This run uses the ASAP7 PDK with modified .lib files. The gates' delay, capacitance and power values were changed, so the results differ from those of the original ASAP7. The other PDK files (.lef, .gds, wire RC) are unchanged.

==> src/rtl/fetch_stage.sv <==
// Instruction-fetch stage: owns the program counter, drives the instruction
// memory address and captures the returned word into the IF/ID register.
// Handles stall, flush, branch redirect and a saturating fetch counter.
module fetch_stage #(
    parameter int unsigned              DATA_WIDTH  = 32,
    parameter logic [DATA_WIDTH-1:0]    RESET_PC    = '0,
    parameter logic [DATA_WIDTH-1:0]    NOP_INSTR   = 32'hE1A0_0000,
    parameter int unsigned              COUNT_WIDTH = 16
) (
    input  logic                   clk,
    input  logic                   reset,
    input  logic                   i_Stall,
    input  logic                   i_Flush,
    input  logic                   i_Branch_Taken,
    input  logic [DATA_WIDTH-1:0]  i_Branch_Target,
    output logic [DATA_WIDTH-1:0]  o_Imem_Address,
    input  logic [DATA_WIDTH-1:0]  i_Imem_Instruction,
    output logic [DATA_WIDTH-1:0]  o_PC,
    output logic [DATA_WIDTH-1:0]  o_PC_Plus4,
    output logic [DATA_WIDTH-1:0]  o_Instruction,
    output logic                   o_Valid,
    output logic [COUNT_WIDTH-1:0] o_Fetch_Count
);

    localparam logic [DATA_WIDTH-1:0] PC_STEP = DATA_WIDTH'(4);

    logic [DATA_WIDTH-1:0]  pc_q,       pc_d;
    logic [DATA_WIDTH-1:0]  if_pc_q,    if_pc_d;
    logic [DATA_WIDTH-1:0]  if_pc4_q,   if_pc4_d;
    logic [DATA_WIDTH-1:0]  if_instr_q, if_instr_d;
    logic                   if_valid_q, if_valid_d;
    logic [COUNT_WIDTH-1:0] count_q,    count_d;

    logic [DATA_WIDTH-1:0]  pc_plus4;

    assign pc_plus4 = pc_q + PC_STEP;

    // Next PC: branch redirect (word aligned) beats stall, else sequential.
    always_comb begin
        pc_d = pc_q;
        if (i_Branch_Taken) begin
            pc_d = {i_Branch_Target[DATA_WIDTH-1:2], 2'b00};
        end else if (!i_Stall) begin
            pc_d = pc_plus4;
        end
    end

    // Next IF/ID contents: bubble on branch/flush, hold on stall, else load.
    always_comb begin
        if_pc_d    = if_pc_q;
        if_pc4_d   = if_pc4_q;
        if_instr_d = if_instr_q;
        if_valid_d = if_valid_q;
        count_d    = count_q;
        if (i_Branch_Taken || i_Flush) begin
            // Wrong-path fetch is dropped; the address fields keep their old value.
            if_instr_d = NOP_INSTR;
            if_valid_d = 1'b0;
        end else if (!i_Stall) begin
            if_pc_d    = pc_q;
            if_pc4_d   = pc_plus4;
            if_instr_d = i_Imem_Instruction;
            if_valid_d = 1'b1;
            if (count_q != '1) begin
                count_d = count_q + COUNT_WIDTH'(1);
            end
        end
    end

    // State registers with synchronous reset overriding every other input.
    always_ff @(posedge clk) begin
        if (reset) begin
            pc_q       <= RESET_PC;
            if_pc_q    <= '0;
            if_pc4_q   <= '0;
            if_instr_q <= NOP_INSTR;
            if_valid_q <= 1'b0;
            count_q    <= '0;
        end else begin
            pc_q       <= pc_d;
            if_pc_q    <= if_pc_d;
            if_pc4_q   <= if_pc4_d;
            if_instr_q <= if_instr_d;
            if_valid_q <= if_valid_d;
            count_q    <= count_d;
        end
    end

    assign o_Imem_Address = pc_q;
    assign o_PC           = if_pc_q;
    assign o_PC_Plus4     = if_pc4_q;
    assign o_Instruction  = if_instr_q;
    assign o_Valid        = if_valid_q;
    assign o_Fetch_Count  = count_q;

endmodule

==> config.mk <==
export PLATFORM = asap7
export DESIGN_NAME = fetch_stage
export DESIGN_NICKNAME = d
export VERILOG_FILES = /design/src/rtl/fetch_stage.sv
export SDC_FILE = /design/constraint.sdc
export NUM_CORES = 1
export LEC_CHECK = 0
export ABC_AREA = 1
export ABC_CLOCK_PERIOD_IN_PS = 260
export BC_NLDM_LIB_FILES = /design/modified/asap7sc7p5t_AO_RVT_FF_nldm_211120.lib /design/modified/asap7sc7p5t_INVBUF_RVT_FF_nldm_220122.lib /design/modified/asap7sc7p5t_OA_RVT_FF_nldm_211120.lib /design/modified/asap7sc7p5t_SIMPLE_RVT_FF_nldm_211120.lib /design/modified/asap7sc7p5t_SEQ_RVT_FF_nldm_220123.lib
export CORE_MARGIN = 1
export CORE_UTILIZATION = 50
export CORNER = BC
export CTS_CLUSTER_DIAMETER = 15
export DETAILED_ROUTE_END_ITERATION = 7
export DONT_BUFFER_PORTS = 1
export PLACE_DENSITY = 0.68
export SLEW_MARGIN = 5
export SYNTH_ARGS = -nofsm -noshare
export SYNTH_HDL_FRONTEND = slang
export SYNTH_SLANG_ARGS = --single-unit
==> constraint.sdc <==
# times in ps, capacitances in fF
create_clock -name clk -period 260 [get_ports clk]
set_input_delay 13 -clock clk [delete_from_list [all_inputs] [get_ports clk]]
set_output_delay 13 -clock clk [all_outputs]
set_load 0.5 [all_outputs]
==> asap7_excerpts/config.mk <==
# Excerpt of asap7/config.mk
# The design's config.mk overrides what is set with ?=.
export DONT_USE_CELLS          = *x1p*_ASAP7* *xp*_ASAP7*
export DONT_USE_CELLS          += SDF* ICG*
export IO_PLACER_H             ?= M4
export IO_PLACER_V             ?= M5
export MIN_ROUTING_LAYER       ?= M2
export MIN_CLK_ROUTING_LAYER   ?= M4
export MAX_ROUTING_LAYER       ?= M7
==> asap7_excerpts/tech.lef <==
# Excerpt of asap7/lef/asap7_tech_1x_201209.lef
LAYER M1
  TYPE ROUTING ;
  DIRECTION VERTICAL ;
  PITCH 0.036 ;
  WIDTH 0.018 ;
END M1
LAYER M2
  TYPE ROUTING ;
  DIRECTION HORIZONTAL ;
  WIDTH 0.018 ;
  PITCH 0.045 0.036 ;
END M2
LAYER M3
  TYPE ROUTING ;
  DIRECTION VERTICAL ;
  PITCH 0.036 ;
  WIDTH 0.018 ;
END M3
LAYER M4
  TYPE ROUTING ;
  DIRECTION HORIZONTAL ;
  PITCH 0.048 ;
  WIDTH 0.024 ;
END M4
LAYER M5
  TYPE ROUTING ;
  DIRECTION VERTICAL ;
  PITCH 0.048 ;
  WIDTH 0.024 ;
END M5
LAYER M6
  TYPE ROUTING ;
  DIRECTION HORIZONTAL ;
  PITCH 0.064 ;
  WIDTH 0.032 ;
END M6
LAYER M7
  TYPE ROUTING ;
  DIRECTION VERTICAL ;
  PITCH 0.064 ;
  WIDTH 0.032 ;
  TYPE ROUTING ;
  DIRECTION VERTICAL ;
END M7
# Excerpt of asap7/lef/asap7sc7p5t_28_R_1x_220121a.lef
SITE asap7sc7p5t
  CLASS CORE ;
  SIZE 0.054 BY 0.270 ;
END asap7sc7p5t
==> asap7_excerpts/setRC.tcl <==
# Excerpt of asap7/setRC.tcl
# kohm/um and fF/um, for estimates until the routed wires are extracted.
set_layer_rc -layer M2 -resistance 4.62311E-02 -capacitance 1.84542E-01
set_layer_rc -layer M3 -resistance 3.63251E-02 -capacitance 1.53955E-01
set_layer_rc -layer M4 -resistance 2.03083E-02 -capacitance 1.89434E-01
set_layer_rc -layer M5 -resistance 1.93005E-02 -capacitance 1.71593E-01
set_layer_rc -layer M6 -resistance 1.18619E-02 -capacitance 1.76146E-01
set_layer_rc -layer M7 -resistance 1.25311E-02 -capacitance 1.47030E-01
set_wire_rc -signal -resistance 3.23151E-02 -capacitance 1.73323E-01
set_wire_rc -clock -resistance 5.13971E-02 -capacitance 1.44549E-01
==> asap7_excerpts/modified/cells.lib <==
/* modified .lib (not the original values) */
/* Excerpt of the modified library that the flow read. It holds, for a selection of cell families,
   the type with the most instances after synthesis of run 1. Some cells of the worst setup path
   after synthesis of run 1 are included. Some of that path's arcs have their delay table, with only
   the index points near the path's slews and loads. The other tables are samples, cut to their
   first index points. Units and nominal conditions, the same in each file, are given once. Other
   cells, attributes and tables are omitted. */
/* /design/modified/asap7sc7p5t_AO_RVT_FF_nldm_211120.lib (modified) */
library (asap7sc7p5t_AO_RVT_FF_nldm_211120) {
  delay_model : table_lookup;
  capacitive_load_unit (1,ff);
  leakage_power_unit : "1pW";
  time_unit : "1ps";
  voltage_unit : "1V";
  nom_voltage : 0.77;
  lu_table_template (delay_template_7x7_x1) {
    variable_1 : input_net_transition;
    variable_2 : total_output_net_capacitance;
  }
  cell (AO21x1_ASAP7_75t_R) {
    area : 0.08748;
    leakage_power () {
      value : 96.7778;
    }
    pin (Y) {
      direction : output;
      function : "(A1 * A2) + (B)";
      timing () {
        related_pin : "A1";
        timing_sense : positive_unate;
        timing_type : combinational;
        cell_rise (delay_template_7x7_x1) {
          index_1 ("5, 10, 20");
          index_2 ("0.72, 1.44, 2.88");
          values ( \
            "21.2885, 25.2158, 32.2501", \
            "22.8043, 26.738, 33.763", \
            "25.3141, 29.3197, 36.4194" \
          );
        }
      }
    }
    pin (A1) {
      direction : input;
      capacitance : 0.651008;
    }
    pin (A2) {
      direction : input;
      capacitance : 0.665882;
    }
    pin (B) {
      direction : input;
      capacitance : 0.666186;
    }
  }
}
/* /design/modified/asap7sc7p5t_INVBUF_RVT_FF_nldm_220122.lib (modified) */
library (asap7sc7p5t_INVBUF_RVT_FF_nldm_211120) {
  lu_table_template (delay_template_7x7_x1) {
    variable_1 : input_net_transition;
    variable_2 : total_output_net_capacitance;
  }
  cell (BUFx2_ASAP7_75t_R) {
    area : 0.0729;
    leakage_power () {
      value : 79.1505;
    }
    pin (Y) {
      direction : output;
      function : "A";
      timing () {
        related_pin : "A";
        timing_sense : positive_unate;
        timing_type : combinational;
        cell_rise (delay_template_7x7_x1) {
          index_1 ("5, 10");
          index_2 ("1.44, 2.88, 5.76");
          values ( \
            "22.9711, 27.111, 34.452", \
            "25.7312, 29.8606, 37.206" \
          );
        }
      }
    }
    pin (A) {
      direction : input;
      capacitance : 0.478945;
    }
  }
  cell (INVx1_ASAP7_75t_R) {
    area : 0.04374;
    leakage_power () {
      value : 33.2685;
    }
    pin (Y) {
      direction : output;
      function : "!A";
      timing () {
        related_pin : "A";
        timing_sense : negative_unate;
        timing_type : combinational;
        cell_rise (delay_template_7x7_x1) {
          index_1 ("5, 10");
          index_2 ("0.72, 1.44, 2.88");
          values ( \
            "6.8984, 9.52142, 14.6577", \
            "8.86151, 11.755, 16.8682" \
          );
        }
      }
    }
    pin (A) {
      direction : input;
      capacitance : 0.546973;
    }
  }
}
/* /design/modified/asap7sc7p5t_OA_RVT_FF_nldm_211120.lib (modified) */
library (asap7sc7p5t_OA_RVT_FF_nldm_211120) {
  lu_table_template (delay_template_7x7_x1) {
    variable_1 : input_net_transition;
    variable_2 : total_output_net_capacitance;
  }
  power_lut_template (power_template_7x7_x1) {
    variable_1 : input_transition_time;
    variable_2 : total_output_net_capacitance;
  }
  cell (OA21x2_ASAP7_75t_R) {
    area : 0.10206;
    leakage_power () {
      value : 136.152;
    }
    pin (Y) {
      direction : output;
      function : "(A1 * B) + (A2 * B)";
      timing () {
        related_pin : "A1";
        timing_sense : positive_unate;
        timing_type : combinational;
        cell_rise (delay_template_7x7_x1) {
          index_1 ("5, 10, 20");
          index_2 ("1.44, 2.88");
          values ( \
            "27.2996, 31.7166", \
            "29.8505, 34.2685", \
            "34.7412, 39.1137" \
          );
        }
      }
      internal_power () {
        related_pin : "B";
        when : "(!A1 * A2)";
        rise_power (power_template_7x7_x1) {
          index_1 ("5, 10");
          index_2 ("1.44, 2.88, 5.76");
          values ( \
            "0.240999, 0.252152, 0.26458", \
            "0.23445, 0.244863, 0.257952" \
          );
        }
      }
    }
    pin (A1) {
      direction : input;
      capacitance : 0.630724;
    }
    pin (A2) {
      direction : input;
      capacitance : 0.66146;
    }
    pin (B) {
      direction : input;
      capacitance : 0.649047;
    }
  }
}
/* /design/modified/asap7sc7p5t_SIMPLE_RVT_FF_nldm_211120.lib (modified) */
library (asap7sc7p5t_SIMPLE_RVT_FF_nldm_250407) {
  lu_table_template (delay_template_7x7) {
    variable_1 : input_net_transition;
    variable_2 : total_output_net_capacitance;
  }
  power_lut_template (power_template_7x7) {
    variable_1 : input_transition_time;
    variable_2 : total_output_net_capacitance;
  }
  cell (AND2x2_ASAP7_75t_R) {
    area : 0.08748;
    cell_leakage_power : 113.323;
    leakage_power () {
      value : 113.323;
    }
    pin (Y) {
      direction : output;
      function : "(A * B)";
      timing () {
        related_pin : "A";
        timing_sense : positive_unate;
        timing_type : combinational;
        cell_rise (delay_template_7x7) {
          index_1 ("5, 10, 20");
          index_2 ("1.44, 2.88, 5.76");
          values ( \
            "22.2829, 26.0984, 32.6802", \
            "23.7702, 27.5821, 34.1552", \
            "26.4246, 30.2567, 36.8492" \
          );
        }
      }
    }
    pin (A) {
      direction : input;
      capacitance : 0.41849;
    }
    pin (B) {
      direction : input;
      capacitance : 0.426988;
    }
  }
  cell (NAND2x1_ASAP7_75t_R) {
    area : 0.08748;
    cell_leakage_power : 54.7671;
    leakage_power () {
      value : 54.7671;
    }
    pin (Y) {
      direction : output;
      function : "(!A) + (!B)";
      timing () {
        related_pin : "A";
        timing_sense : negative_unate;
        timing_type : combinational;
        cell_rise (delay_template_7x7) {
          index_1 ("20, 40");
          index_2 ("1.44, 2.88, 5.76");
          values ( \
            "16.4538, 21.0157, 29.6261", \
            "21.9213, 27.8653, 37.5088" \
          );
        }
      }
      timing () {
        related_pin : "B";
        timing_sense : negative_unate;
        timing_type : combinational;
        cell_rise (delay_template_7x7) {
          index_1 ("10, 20, 40");
          index_2 ("2.88, 5.76");
          values ( \
            "15.557, 24.225", \
            "19.3366, 28.0206", \
            "25.5348, 35.7129" \
          );
        }
      }
    }
    pin (A) {
      direction : input;
      capacitance : 0.992662;
    }
    pin (B) {
      direction : input;
      capacitance : 0.994106;
    }
  }
  cell (NOR2x1_ASAP7_75t_R) {
    area : 0.08748;
    cell_leakage_power : 44.9554;
    leakage_power () {
      value : 44.9554;
    }
    pin (Y) {
      direction : output;
      function : "(!A * !B)";
      timing () {
        related_pin : "A";
        timing_sense : negative_unate;
        timing_type : combinational;
        cell_fall (delay_template_7x7) {
          index_1 ("20, 40");
          index_2 ("1.44, 2.88, 5.76");
          values ( \
            "15.4023, 19.923, 27.9748", \
            "19.9039, 25.779, 35.3616" \
          );
        }
      }
      internal_power () {
        related_pin : "B";
        rise_power (power_template_7x7) {
          index_1 ("5, 10, 20");
          index_2 ("0.72, 1.44, 2.88");
          values ( \
            "0.49536, 0.506808, 0.516015", \
            "0.482633, 0.492126, 0.504637", \
            "0.480383, 0.4852, 0.493179" \
          );
        }
      }
    }
    pin (A) {
      direction : input;
      capacitance : 0.806186;
    }
    pin (B) {
      direction : input;
      capacitance : 0.817101;
    }
  }
  cell (OR2x2_ASAP7_75t_R) {
    area : 0.08748;
    cell_leakage_power : 102.527;
    leakage_power () {
      value : 102.527;
    }
    pin (Y) {
      direction : output;
      function : "(A) + (B)";
      timing () {
        related_pin : "A";
        timing_sense : positive_unate;
        timing_type : combinational;
        cell_rise (delay_template_7x7) {
          index_1 ("5, 10");
          index_2 ("1.44, 2.88, 5.76");
          values ( \
            "17.8546, 20.7987, 25.9889", \
            "19.8055, 22.742, 27.9417" \
          );
        }
      }
    }
    pin (A) {
      direction : input;
      capacitance : 0.442072;
    }
    pin (B) {
      direction : input;
      capacitance : 0.440472;
    }
  }
  cell (TIELOx1_ASAP7_75t_R) {
    area : 0.04374;
    cell_leakage_power : 1.9185;
    leakage_power () {
      value : 1.9185;
    }
    pin (L) {
      direction : output;
      function : "0";
    }
  }
  cell (XOR2x2_ASAP7_75t_R) {
    area : 0.16038;
    cell_leakage_power : 197.15;
    leakage_power () {
      value : 197.15;
    }
    pin (Y) {
      direction : output;
      function : "(A * !B) + (!A * B)";
      timing () {
        related_pin : "A";
        timing_sense : non_unate;
        timing_type : combinational;
        cell_rise (delay_template_7x7) {
          index_1 ("20, 40, 80");
          index_2 ("1.44, 2.88");
          values ( \
            "36.6478, 40.1499", \
            "41.7468, 45.2213", \
            "49.2261, 52.71" \
          );
        }
      }
    }
    pin (A) {
      direction : input;
      capacitance : 0.707036;
    }
    pin (B) {
      direction : input;
      capacitance : 0.768035;
    }
  }
}
/* /design/modified/asap7sc7p5t_SEQ_RVT_FF_nldm_220123.lib (modified) */
library (asap7sc7p5t_SEQ_RVT_FF_nldm_220123) {
  lu_table_template (delay_template_7x7) {
    variable_1 : input_net_transition;
    variable_2 : total_output_net_capacitance;
  }
  power_lut_template (passive_power_template_7x1) {
    variable_1 : input_transition_time;
  }
  cell (DFFHQNx1_ASAP7_75t_R) {
    area : 0.2916;
    leakage_power () {
      value : 191.386;
    }
    pin (QN) {
      direction : output;
      function : "IQN";
      timing () {
        related_pin : "CLK";
        timing_sense : non_unate;
        timing_type : rising_edge;
        cell_rise (delay_template_7x7) {
          index_1 ("5, 10");
          index_2 ("2.88, 5.76");
          values ( \
            "45.0849, 54.7485", \
            "46.7165, 56.4019" \
          );
        }
      }
    }
    pin (CLK) {
      direction : input;
      capacitance : 0.396728;
      internal_power () {
        when : "(!D * !QN)";
        fall_power (passive_power_template_7x1) {
          index_1 ("5, 10");
          values ( \
            "0.613148, 0.608199" \
          );
        }
      }
    }
    pin (D) {
      direction : input;
      capacitance : 0.472226;
    }
    ff (IQN,IQNN) {
      clocked_on : "CLK";
      next_state : "!D";
    }
  }
}
# results with the modified .lib
Word-level counts from Yosys, hierarchy flattened:

Cells that the tools add are included.

* add/subtract/negate cells: 2
* $mul: 0
* divide/modulo/power cells: 0
* magnitude comparators: 0
* equal/unequal tests: 2
* shift operators: 0
* multiplexer cells: 2
* bitwise operators: 2
* reductions and logical operators: 5

Operators by type and width (number)
* $mux W32: 2
* $add A32 B3 Y32 const B: 1
* $add A16 B1 Y16 const B: 1
* $ne A16 B16 Y1 const B: 1
* $reduce_or A2 Y1: 2
* $reduce_and A3 Y1: 1
* $ne A2 B1 Y1 const B: 1
* $not A1 Y1: 2
* $reduce_and A2 Y1: 1
* $logic_or A1 B1 Y1: 1

* bits in registers: 145
* latch bits: 0
* RAM bits: 0
* memory bits (read-only): 0
* input port bits: 69
* output and inout port bits: 145
* memories: 0

Longest topological paths before layout:

Gate-level depths: netlist of run 1.

* depth after elaboration: 3
* mapped depth: 11
* gate-level depth less buffers: 10

Worst setup path after synthesis of run 1:

Ideal clock, no wire load.

* path type: register to register
* start: register pc_q[2] (netlist: o_Imem_Address[2])
* end: register if_pc4_q[16] (netlist: o_PC_Plus4[16])
* data arrival time: 221.0 ps
* slack: 23.2 ps
* stages on the path, launching flop included: 7
* path buffers: 0
* clock period less this slack: 236.8 ps
* cell sequence: DFFHQNx1 NOR2x1 NAND2x1 NOR2x1 NAND2x1 XOR2x2 OA21x2

* cells in the longest elaborated chain, start to end: 1

Ends and longest elaborated chain
* start: declaration: RTL line 27 `logic [DATA_WIDTH-1:0] pc_q, pc_d;`
* start signal: assignment: RTL line 80 `pc_q <= pc_d;`
* $add A32 B3 Y32: RTL line 36 `assign pc_plus4 = pc_q + PC_STEP;`
* end signal: assignment: RTL line 82 `if_pc4_q <= if_pc4_d;`
* end: declaration: RTL line 29 `logic [DATA_WIDTH-1:0] if_pc4_q, if_pc4_d;`

No other way between the ends.
A chain may end at the register's enable or synchronous reset.

Final worst setup path of run 1:

* start: register pc_q[3] (netlist: o_Imem_Address[3])
* end: register pc_q[23] (netlist: o_Imem_Address[23])

* cells in the longest elaborated chain, start to end: 3

Ends and longest elaborated chain
* $add A32 B3 Y32: RTL line 36
* $mux W32: RTL line 43 `end else if (!i_Stall) begin`
* $mux W32: RTL line 41 `if (i_Branch_Taken) begin`

No other way between the ends. The select of a mux whose other input is x is not followed.

Use of the excerpt's cells after synthesis of run 1:

Cells by type
* NOR2x1: number 231, area of all instances 20.208 um^2
* INVx1: number 156, area of all instances 6.823 um^2
* DFFHQNx1: number 139, area of all instances 40.532 um^2
* OA21x2: number 81, area of all instances 8.267 um^2
* NAND2x1: number 72, area of all instances 6.299 um^2
* AO21x1: number 52, area of all instances 4.549 um^2
* BUFx2: number 35, area of all instances 2.552 um^2
* AND2x2: number 31, area of all instances 2.712 um^2
* XOR2x2: number 19, area of all instances 3.047 um^2
* OR2x2: number 2, area of all instances 0.175 um^2
* TIELOx1: number 1, area of all instances 0.044 um^2
* types not in the excerpt (20): number 107, area of all instances 14.186 um^2
* total: number 926, area of all instances 109.394 um^2

Worst setup path after synthesis of run 1, arc by arc:

Ideal clock, no wire load.

* path type: register to register
* clock arrival at the launching flip-flop: 0.0 ps

Arc by arc
* DFFHQNx1: pins CLK->QN, edges rise->rise, input slew 0.0 ps, fanout 5, output load 3.36 fF, arc delay 45.1 ps
* NOR2x1: pins A->Y, edges rise->fall, input slew 30.3 ps, fanout 3, output load 2.66 fF, arc delay 22.1 ps
* NAND2x1: pins A->Y, edges fall->rise, input slew 26.1 ps, fanout 5, output load 4.13 fF, arc delay 27.0 ps
* NOR2x1: pins A->Y, edges rise->fall, input slew 36.4 ps, fanout 5, output load 4.76 fF, arc delay 30.8 ps
* NAND2x1: pins B->Y, edges fall->rise, input slew 38.7 ps, fanout 4, output load 3.35 fF, arc delay 26.8 ps
* XOR2x2: pins A->Y, edges rise->rise, input slew 32.6 ps, fanout 2, output load 1.77 fF, arc delay 40.7 ps
* OA21x2: pins A1->Y, edges rise->rise, input slew 13.6 ps, fanout 1, output load 0.47 fF, arc delay 28.7 ps

* data arrival time: 221.0 ps
* data required time: 244.2 ps
* slack: 23.2 ps

# results with the modified .lib
==> summary.txt, run 1 <==
Run status
  • Status: finished, final reports clean

Timing
  • Worst setup slack after layout: 10.2 ps
  • Slew headroom: 39.6%
  • RSZ-0062 raised after global routing: false
  • Slew @ Worst Pin: 193 ps
  • Tmin final: 250 ps
  • Fmax: 4.00 GHz
  • Final setup TNS: 0 ps
  • Clock skew: 6.24 ps
  • Slew Viols, Final: 0
  • Final hold slack: 3.02 ps
  • Final hold vios: 0
  • Count of final setup violators: 0
  • Crit share post-route: 96.1%

Worst setup path
  • Max Fanout on Critical Path: 6
  • Max stage delay on crit path: 47 ps
  • Worst R2R Start: o_Imem_Address[3]
  • Crit path cell chain: NOR2x1 -> NAND2x1 -> NOR2x1 -> NAND2x1 -> NOR2x1 -> NOR2x1 -> NOR2x1 -> NOR2x1 -> NOR2x1 -> NOR2x1
  • Top delay family on crit path: simple AND/OR/NAND/NOR gates
  • WP buf/inv: 0
  • Reg-to-reg slack, setup: 10 ps
  • Critical Path Sink Type: flip-flop
  • Crit path kind: flip-flop to flip-flop
  • CP most frequent cell: NOR2x1
  • WP data required: 354 ps
  • Worst Path Arrival: 344 ps
  • Worst path slowest cell: DFFHQNx1
  • Worst Reg-to-Reg Cells: 10
  • CP Launch Type: flip-flop
  • Reg2reg end: o_Imem_Address[23]

Logic synthesis
  • Post-synth top flop: DFFHQNx1
  • Seq/Total Area, Yosys: 37.1%
  • Synth cell types: 31
  • Yosys top cell area share: 37.1%
  • Count leader, synth: NOR2x1
  • Synth top area cells: DFFHQNx1 37%, NOR2x1 18%, OA21x2 7.6%, INVx1 6.2%, NAND2x1 5.8%
  • Largest area contributor in the netlist: DFFHQNx1
  • Async SR Flop Fraction: 0%
  • Synthesized cell area: 109 µm²
  • Cell count after synthesis: 926
  • Syn avg cell area: 0.118 µm²
  • Top cells by count, synth: 231 x NOR2x1, 156 x INVx1, 139 x DFFHQNx1
  • Yosys warning total: 1
  • Synthesis-stage register bit count: 139

Drt
  • M4 wire len: 333 µm
  • Antenna-violating nets left: 0
  • Initial DRC Count: 75
  • Vias per inst: 6.38
  • TritonRoute pass-1 iters: 4
  • Via count: 8209
  • M3 routed WL: 1160 µm
  • Max Used Layer: M5
  • DRC: 0
  • Wire length on M2: 972 µm
  • Average wire per standard cell: 1.99 µm
  • WL final: 2570 µm

Placed design
  • Pre-CTS setup slack: 11.5 ps
  • Port bufs: 0
  • Dpl hpwl: 1710 µm
  • RePlAce Congestion: 0.558
  • Placed Area: 110 µm²

Finish
  • Area of the multi-input gates: 57.8 µm²
  • Fill count: 1148
  • Nets@finish: 1235
  • Share of post-route cells with drive strength above 1: 37.8%
  • Seq. cell area: 40.5 µm²
  • N_diodes: 0
  • Cell area after layout: 134 µm²
  • Area Overhead vs Synth: 22.8%

Hold path
  • Hold Path Class: input pin to flip-flop
  • Worst hold stages: 6
  • Worst Hold Endpoint: o_Imem_Address[11]
  • Hold Startpoint: i_Branch_Target[11]

Clocking
  • Clock transition at path regs: 21 ps
  • CTS Buffer Depth: 2
  • TritonCTS clock tree: done
  • Skew-Pair Late Insertion Delay: 109 ps
  • H-tree Lvls: 4
  • Clk sinks: 139
  • CTS root buf: BUFx4
  • CTS buffer count: 17

Power and ir drop
  • Leakage power: 84.6 nW
  • Power per Cell Area: 13400 mW/mm²
  • Worst VDD drop: 4.75 mV
  • Total Power: 1.80 mW

Die
  • Row count: 54
  • # IOs: 214
  • Die width: 16.8 µm
  • Full die area: 282 µm²
  • Initial Util: 50.9%
  • Core box area: 215 µm²
  • Chip Height: 16.8 µm

Global route
  • GRT Total Usage: 10.7%
  • Pin count of the biggest net entering global routing: 51
  • Gr ovfl total: 0
  • Vias in the first global route: 7649
  • First-pass GRT wire length: 3850 µm

Run
  • Max-Cap Viols: 0
-- sequential cells by signal, indices dropped and copies added (netlist names) --
signal / count
o_Imem_Address: 30
o_Valid: 1
o_Fetch_Count: 16
o_PC: 30
o_PC_Plus4: 30
o_Instruction: 32
-- worst min-delay path: cells and delay by family --
| family | cells | cell delay, ps |
|---|---|---|
| buffers and inverters | 3 | 69 |
| AO/OA/AOI/OAI | 1 | 26 |
| AND/OR/NAND/NOR | 2 | 16 |
-- where the power goes --
group	total (mW)	internal, mW	switching, mW
clock	0.793	0.495	0.298
sequential	0.726	0.706	0.0196
combinational	0.284	0.152	0.132
total	1.80	1.35	0.449
-- area by class of cell --
| cell class | count | share of cell area (%) |
|---|---|---|
| clock buffer | 22 | 3.26 |
| clock inverter | 10 | 0.847 |
| inverter | 158 | 5.20 |
| multi-input combinational | 578 | 43.0 |
| sequential | 139 | 30.2 |
| tap | 108 | 2.34 |
| tie | 6 | 0.195 |
| timing repair buffer | 266 | 15.0 |
-- per-layer routing --
| layer | vias to the layer above | global-route usage (%) |
|---|---|---|
| M1 | 3304 | - |
| M2 | 4294 | 24.5 |
| M3 | 494 | 20.2 |
| M4 | 117 | 4.62 |
| M5 | 0 | 3.14 |
| M6 | 0 | 0 |
| M7 | - | 0 |
-- cells in the final DEF, fill, tap and decap left out, types with 2 or more instances in the layout --
cell      count
INVx1       154
NOR2x1      227
AO22x1       29
AND3x1        2
AOI21x1      21
BUFx10       16
AO21x1       52
NOR3x1       23
INVx2         3
NAND2x2       3
INVx3         2
BUFx12        4
BUFx3        11
AND2x2       31
INVx4         5
NAND3x1       2
BUFx6f        6
DFFHQNx1    139
BUFx2       249
OAI21x1       2
TIELOx1       6
OA21x2       81
NAND2x1      72
NOR2x2        7
OR2x2         2
XOR2x2       19
INVx5         3
-- worst max path at each step --
stage	cells after the start	slack (ps)	from	endpoint
2_1_floorplan	6	23	o_Imem_Address[2]	o_PC_Plus4[16]
5_1_grt	10	1	o_Fetch_Count[1]	o_Fetch_Count[8]
4_1_cts	10	0.3	i_Stall	o_Imem_Address[25]
6_report	10	10	o_Imem_Address[3]	o_Imem_Address[23]
3_5_place_dp	10	11	o_Fetch_Count[0]	o_Fetch_Count[5]
3_3_place_gp	10	13	o_Fetch_Count[0]	o_Fetch_Count[5]
-- per-stage QoR --
stage / std cells / util (%)
4_1_cts: 1246 / 61.0
6_report: 1287 / 62.5
3_3_place_gp: 1005 / 51.3
3_5_place_dp: 1005 / 51.3
2_1_floorplan: 931 / -
5_1_grt: 1287 / 62.5
-- timing repair --
item,4_1_cts,5_1_grt
setup endpoints to repair,0,9
hold buffers,209,40
setup buffers,0,1
endpoints found under the hold margin,106,38
-- cell families after synthesis --
logic type	after synthesis	synth area share [%]
flops	139	37.1
buf+inv	208	10.3
xor+xnor	20	2.93
other cells	1	0.0400
compound gates	187	18.0
simple gates	371	31.7
No activity file was read; power rests on OpenSTA's default activity.
==> run 2: changes to the inputs <==
==> constraint.sdc (replaced) <==
# times in ps, capacitances in fF
create_clock -name clk -period 260 [get_ports clk]
set_input_delay 0 -clock clk [delete_from_list [all_inputs] [get_ports clk]]
set_output_delay 0 -clock clk [all_outputs]
set_load 0.5 [all_outputs]
# results with the modified .lib
==> summary.txt, run 2 (synthesis gave the netlist of run 1 again) <==
Placed design
  • Dpl hpwl: 1700 µm
  • Placed insts: 1003
  • RePlAce Congestion: 0.549
  • Pre-CTS setup slack: 9.29 ps
  • Placed Area: 110 µm²
  • Port bufs: 0

Drt
  • Via count: 8360
  • Antenna-violating nets left: 0
  • TritonRoute pass-1 iters: 4
  • Vias per inst: 6.35
  • Initial DRC Count: 96
  • Average wire per standard cell: 1.99 µm
  • DRC: 0
  • WL final: 2620 µm

Worst setup path
  • Crit path kind: flip-flop to flip-flop
  • Top delay family on crit path: simple AND/OR/NAND/NOR gates
  • Reg2reg end: o_Imem_Address[24]
  • Critical Path Sink Type: flip-flop
  • CP Launch Type: flip-flop
  • Worst Reg-to-Reg Cells: 10
  • CP most frequent cell: NOR2x1
  • Reg-to-reg slack, setup: 8 ps
  • Worst setup endpoint: o_Imem_Address[24]
  • WP data required: 353 ps
  • Worst R2R Start: o_Imem_Address[3]
  • Worst Path Arrival: 346 ps
  • Stages on the worst setup path: 10
  • Worst Setup SP: o_Imem_Address[3]
  • Max stage delay on crit path: 47 ps
  • WP buf/inv: 0
  • Worst path slowest cell: DFFHQNx1
  • Max Fanout on Critical Path: 5
  • Crit path cell chain: NOR2x1 -> NAND2x1 -> NOR2x1 -> NAND2x1 -> NOR2x1 -> NOR2x1 -> NOR2x1 -> NOR2x1 -> NOR2x1 -> NOR2x1

Power and ir drop
  • Sequential fraction of design power: 40.5%
  • Power per Cell Area: 13200 mW/mm²
  • Switching part of the total: 25.1%
  • Gate power share: 16.5%
  • P_int: 1.34 mW
  • Clock power frac: 43.0%
  • Total Power: 1.79 mW
  • Worst VDD drop: 4.99 mV
  • Leakage power: 85.5 nW
  • Switching pwr: 450 µW

Timing
  • Final setup TNS: 0 ps
  • Count of final setup violators: 0
  • RSZ-0062 raised after global routing: true
  • Slew headroom: 48.5%
  • Slew @ Worst Pin: 165 ps
  • Slew Viols, Final: 0
  • Crit share post-route: 97.1%
  • Tmin final: 252 ps
  • Fmax: 3.96 GHz
  • Worst setup slack after layout: 7.58 ps
  • Final hold vios: 0
  • Clock skew: 7.03 ps
  • Final hold slack: 3.82 ps

Clocking
  • H-tree Lvls: 4
  • CTS root buf: BUFx4
  • Clk sinks: 139
  • CTS Buffer Depth: 2
  • TritonCTS clock tree: done
  • CTS buffer count: 17
  • Clock transition at path regs: 21 ps
  • Skew-Pair Late Insertion Delay: 111 ps

Die
  • Chip Height: 16.8 µm
  • Initial Util: 50.9%
  • Full die area: 282 µm²
  • Row count: 54
  • Die width: 16.8 µm
  • Core box area: 215 µm²
  • # IOs: 214

Finish
  • Share of post-route cells with drive strength above 1: 39.1%
  • Number of flip-flops in the largest register: 32
  • N_diodes: 0
  • Cell area after layout: 136 µm²
  • Most common cell after layout, fill and taps aside: BUFx2
  • Util after Layout: 63.2%
  • Nets@finish: 1264
  • Fill count: 1131
  • Area Overhead vs Synth: 24.2%
  • Final Non-Filler Cells: 1316
  • Most frequent cells in the layout: 278 x BUFx2, 230 x NOR2x1, 154 x INVx1

Hold path
  • Hold Path Class: input pin to flip-flop

Global route
  • Gr ovfl total: 0
  • Pin count of the biggest net entering global routing: 51
  • First-pass GRT wire length: 3790 µm
  • GRT Total Usage: 10.6%
  • Vias in the first global route: 7533

Run
  • Max-Cap Viols: 0

Run status
  • Status: finished, final reports clean
-- run 2: per-layer routing --
metal / GRT usage [%] / vias to the layer above / wire [µm]
M1: - / 3362 / -
M2: 24.4 / 4378 / 1010
M3: 20.0 / 505 / 1180
M4: 4.91 / 115 / 332
M5: 2.54 / 0 / 95
M6: 0 / 0 / 0
M7: 0 / - / 0
-- run 2: how the worst min path moves through the flow --
| stage | start | to | slack, ps | cells after the start |
|---|---|---|---|---|
| 4_1_cts | i_Branch_Target[20] | o_Imem_Address[20] | -41 | 5 |
| 3_3_place_gp | reset | o_Fetch_Count[15] | 2 | 1 |
| 6_report | i_Imem_Instruction[24] | o_Instruction[24] | 4 | 7 |
| 2_1_floorplan | i_Branch_Target[4] | o_Imem_Address[4] | 11 | 2 |
| 3_5_place_dp | reset | o_Fetch_Count[15] | 1 | 1 |
| 5_1_grt | i_Imem_Instruction[30] | o_Instruction[30] | 0.2 | 7 |
-- run 2: worst register-to-register path, stage delays in order (launching register included) --
cell	delay [ps]
DFFHQNx1	47
NOR2x1	20
NAND2x1	29
NOR2x1	35
NAND2x1	33
NOR2x1	15
NOR2x1	11
NOR2x1	16
NOR2x1	12
NOR2x1	11
NOR2x1	8
-- run 2: repair_timing --
item / 4_1_cts / 5_1_grt
setup buffers: 0 / 1
hold buffers: 209 / 71
hold endpoints to repair: 120 / 57
setup endpoints to repair: 0 / 8
-- run 2: power by group through the flow --
stage	clock, mW	combinational, mW	sequential (mW)
final	0.771	0.296	0.726
after global routing	0.808	0.310	0.728
after CTS	0.778	0.270	0.725
after detailed placement	0	0.193	0.752
after global placement	0	0.193	0.752
after floorplan	0	0.186	0.750
-- run 2: final cells by class --
class,instances,area [µm²],share of cell area (%)
clock inverter,11,0.991,0.730
tie,6,0.262,0.193
multi-input combinational,578,57.6,42.4
inverter,158,6.98,5.14
sequential,139,40.5,29.8
timing repair buffer,295,22.2,16.3
clock buffer,21,4.18,3.08
tap,108,3.15,2.32
==> run 3: changes to the inputs <==
--- a/config.mk
+++ b/config.mk
@@ -6,7 +6,7 @@
 export NUM_CORES = 1
 export LEC_CHECK = 0
 export ABC_AREA = 1
-export ABC_CLOCK_PERIOD_IN_PS = 260
+export ABC_CLOCK_PERIOD_IN_PS = 240
 export BC_NLDM_LIB_FILES = /design/modified/asap7sc7p5t_AO_RVT_FF_nldm_211120.lib /design/modified/asap7sc7p5t_INVBUF_RVT_FF_nldm_220122.lib /design/modified/asap7sc7p5t_OA_RVT_FF_nldm_211120.lib /design/modified/asap7sc7p5t_SIMPLE_RVT_FF_nldm_211120.lib /design/modified/asap7sc7p5t_SEQ_RVT_FF_nldm_220123.lib
 export CORE_MARGIN = 1
 export CORE_UTILIZATION = 50
@@ -14,7 +14,7 @@
 export CTS_CLUSTER_DIAMETER = 15
 export DETAILED_ROUTE_END_ITERATION = 7
 export DONT_BUFFER_PORTS = 1
-export PLACE_DENSITY = 0.68
+export PLACE_DENSITY = 0.69
 export SLEW_MARGIN = 5
 export SYNTH_ARGS = -nofsm -noshare
 export SYNTH_HDL_FRONTEND = slang
==> constraint.sdc (replaced) <==
# times in ps, capacitances in fF
create_clock -name clk -period 240 [get_ports clk]
set_input_delay 0 -clock clk [delete_from_list [all_inputs] [get_ports clk]]
set_output_delay 0 -clock clk [all_outputs]
set_load 0.5 [all_outputs]
# results with the modified .lib
==> summary.txt, run 3 (synthesis gave the netlist of run 1 again) <==
Timing
  • Slew headroom: 17.3%
  • Final setup TNS: 0 ps
  • Final hold vios: 0
  • Crit share post-route: 96.7%
  • RSZ-0062 raised after global routing: false
  • Slew @ Worst Pin: 265 ps
  • Clock skew: 8.56 ps
  • Tmin final: 232 ps
  • Slew Viols, Final: 0
  • Final hold slack: 3.22 ps
  • Fmax: 4.31 GHz
  • Count of final setup violators: 0

Die
  • Row count: 54
  • Initial Util: 50.9%
  • Chip Height: 16.8 µm
  • # IOs: 214
  • Full die area: 282 µm²
  • Core box area: 215 µm²
  • Die width: 16.8 µm

Worst setup path
  • WP buf/inv: 6
  • Max stage delay on crit path: 58 ps
  • Reg-to-reg slack, setup: 8 ps
  • Stages on the worst setup path: 10
  • WP data required: 334 ps
  • Reg2reg end: o_Imem_Address[21]
  • CP most frequent cell: BUFx2
  • Top delay family on crit path: buffers and inverters
  • Crit path cell chain: BUFx2 -> NOR2x2 -> BUFx2 -> BUFx2 -> NAND2x2 -> BUFx2 -> BUFx2 -> BUFx6f -> OA21x2 -> OA21x2
  • Worst setup endpoint: o_PC[25]
  • Worst Setup SP: i_Stall
  • Critical Path Sink Type: flip-flop
  • Worst Path Arrival: 326 ps
  • Worst path slowest cell: BUFx6f
  • Worst Reg-to-Reg Cells: 10
  • CP Launch Type: input pin
  • Max Fanout on Critical Path: 35
  • Worst R2R Start: o_Imem_Address[2]
  • Crit path kind: input pin to flip-flop

Global route
  • First-pass GRT wire length: 3890 µm
  • GRT Total Usage: 10.8%
  • Pin count of the biggest net entering global routing: 66
  • Vias in the first global route: 7616
  • Gr ovfl total: 0

Drt
  • Via count: 8430
  • Antenna-violating nets left: 0
  • Initial DRC Count: 136
  • Average wire per standard cell: 2.02 µm
  • Vias per inst: 6.43
  • TritonRoute pass-1 iters: 3
  • DRC: 0
  • WL final: 2650 µm

Power and ir drop
  • Worst VDD drop: 5.73 mV
  • Power per Cell Area: 14600 mW/mm²
  • Leakage power: 86.6 nW
  • Total Power: 2.00 mW

Clocking
  • Clock transition at path regs: 19 ps
  • Skew-Pair Late Insertion Delay: 111 ps
  • CTS Buffer Depth: 2
  • CTS root buf: BUFx4
  • Clk sinks: 139
  • H-tree Lvls: 4
  • CTS buffer count: 17
  • TritonCTS clock tree: done

Finish
  • N_diodes: 0
  • Number of flip-flops in the largest register: 32
  • Nets@finish: 1262
  • Util after Layout: 63.5%
  • Most frequent cells in the layout: 268 x BUFx2, 229 x NOR2x1, 154 x INVx1
  • Cell area after layout: 137 µm²
  • Share of post-route cells with drive strength above 1: 39.1%
  • Area Overhead vs Synth: 24.8%
  • Most common cell after layout, fill and taps aside: BUFx2

Run
  • Max-Cap Viols: 0

Placed design
  • Dpl hpwl: 1740 µm
  • RePlAce Congestion: 0.555
  • Placed Area: 111 µm²
  • Port bufs: 0

Run status
  • Status: finished, final reports clean

Hold path
  • Hold Path Class: input pin to flip-flop
==> run 3: cell types whose count changed in the layout (fill, tap and decap cells not counted), sizes merged <==
cell,before,now
INV,169,161
BUF,316,318
NOR2,234,235
==> run 3: routing by layer <==
| layer | global-route usage (%) | routed length (µm) | up-vias |
|---|---|---|---|
| M1 | - | - | 3356 |
| M2 | 25.0 | 1010 | 4383 |
| M3 | 20.1 | 1200 | 579 |
| M4 | 5.41 | 362 | 112 |
| M5 | 2.59 | 86 | 0 |
| M6 | 0 | 0 | 0 |
| M7 | 0 | 0 | - |
==> run 3: cell type report <==
class | count | area [µm²]
Clock buffer | 26 | 5.19
Tie cell | 6 | 0.262
Timing Repair Buffer | 292 | 22.2
Inverter | 158 | 7.00
Clock inverter | 3 | 0.248
Sequential cell | 139 | 40.5
Tap cell | 108 | 3.15
Multi-Input combinational cell | 579 | 57.9
Fill cell | 1125 | 78.4
==> run 3: worst min-delay path by stage <==
stage	from	end	cells past startpoint
final	i_Imem_Instruction[24]	o_Instruction[24]	7
after global routing	i_Imem_Instruction[21]	o_Instruction[21]	7
after CTS	i_Branch_Target[14]	o_Imem_Address[14]	5
after detailed placement	reset	o_Fetch_Count[13]	1
after global placement	reset	o_Fetch_Count[13]	1
after floorplan	i_Branch_Target[4]	o_Imem_Address[4]	2
==> run 3: what timing repair did <==
action                                 CTS  global route
endpoints found under the hold margin  139            47
setup buffers                            0             3
hold buffers                           209            59
setup endpoints to repair                0            18
==> run 3: through the flow <==
| step | worst slack, ps | std cells |
|---|---|---|
| 6_report | 8.02 | 1311 |
| 5_1_grt | 1.72 | 1311 |
| 4_1_cts | 2.23 | 1248 |
| 3_5_place_dp | 5.55 | 1010 |
| 3_3_place_gp | 8.55 | 1010 |
| 2_1_floorplan | 3.18 | 931 |
==> run 3: power breakdown <==
part | leakage, nW | internal [mW] | switching, mW
Clock | 4.66 | 0.605 | 0.283
Sequential | 28.6 | 0.766 | 0.0215
Combinational | 53.3 | 0.174 | 0.146
==> run 3: worst min-delay path: cells and delay by family <==
family / cells / cell delay (ps)
AOI/OAI and AO/OA: 1 / 22
and+or+nand+nor: 2 / 15
buffers and inverters: 4 / 88
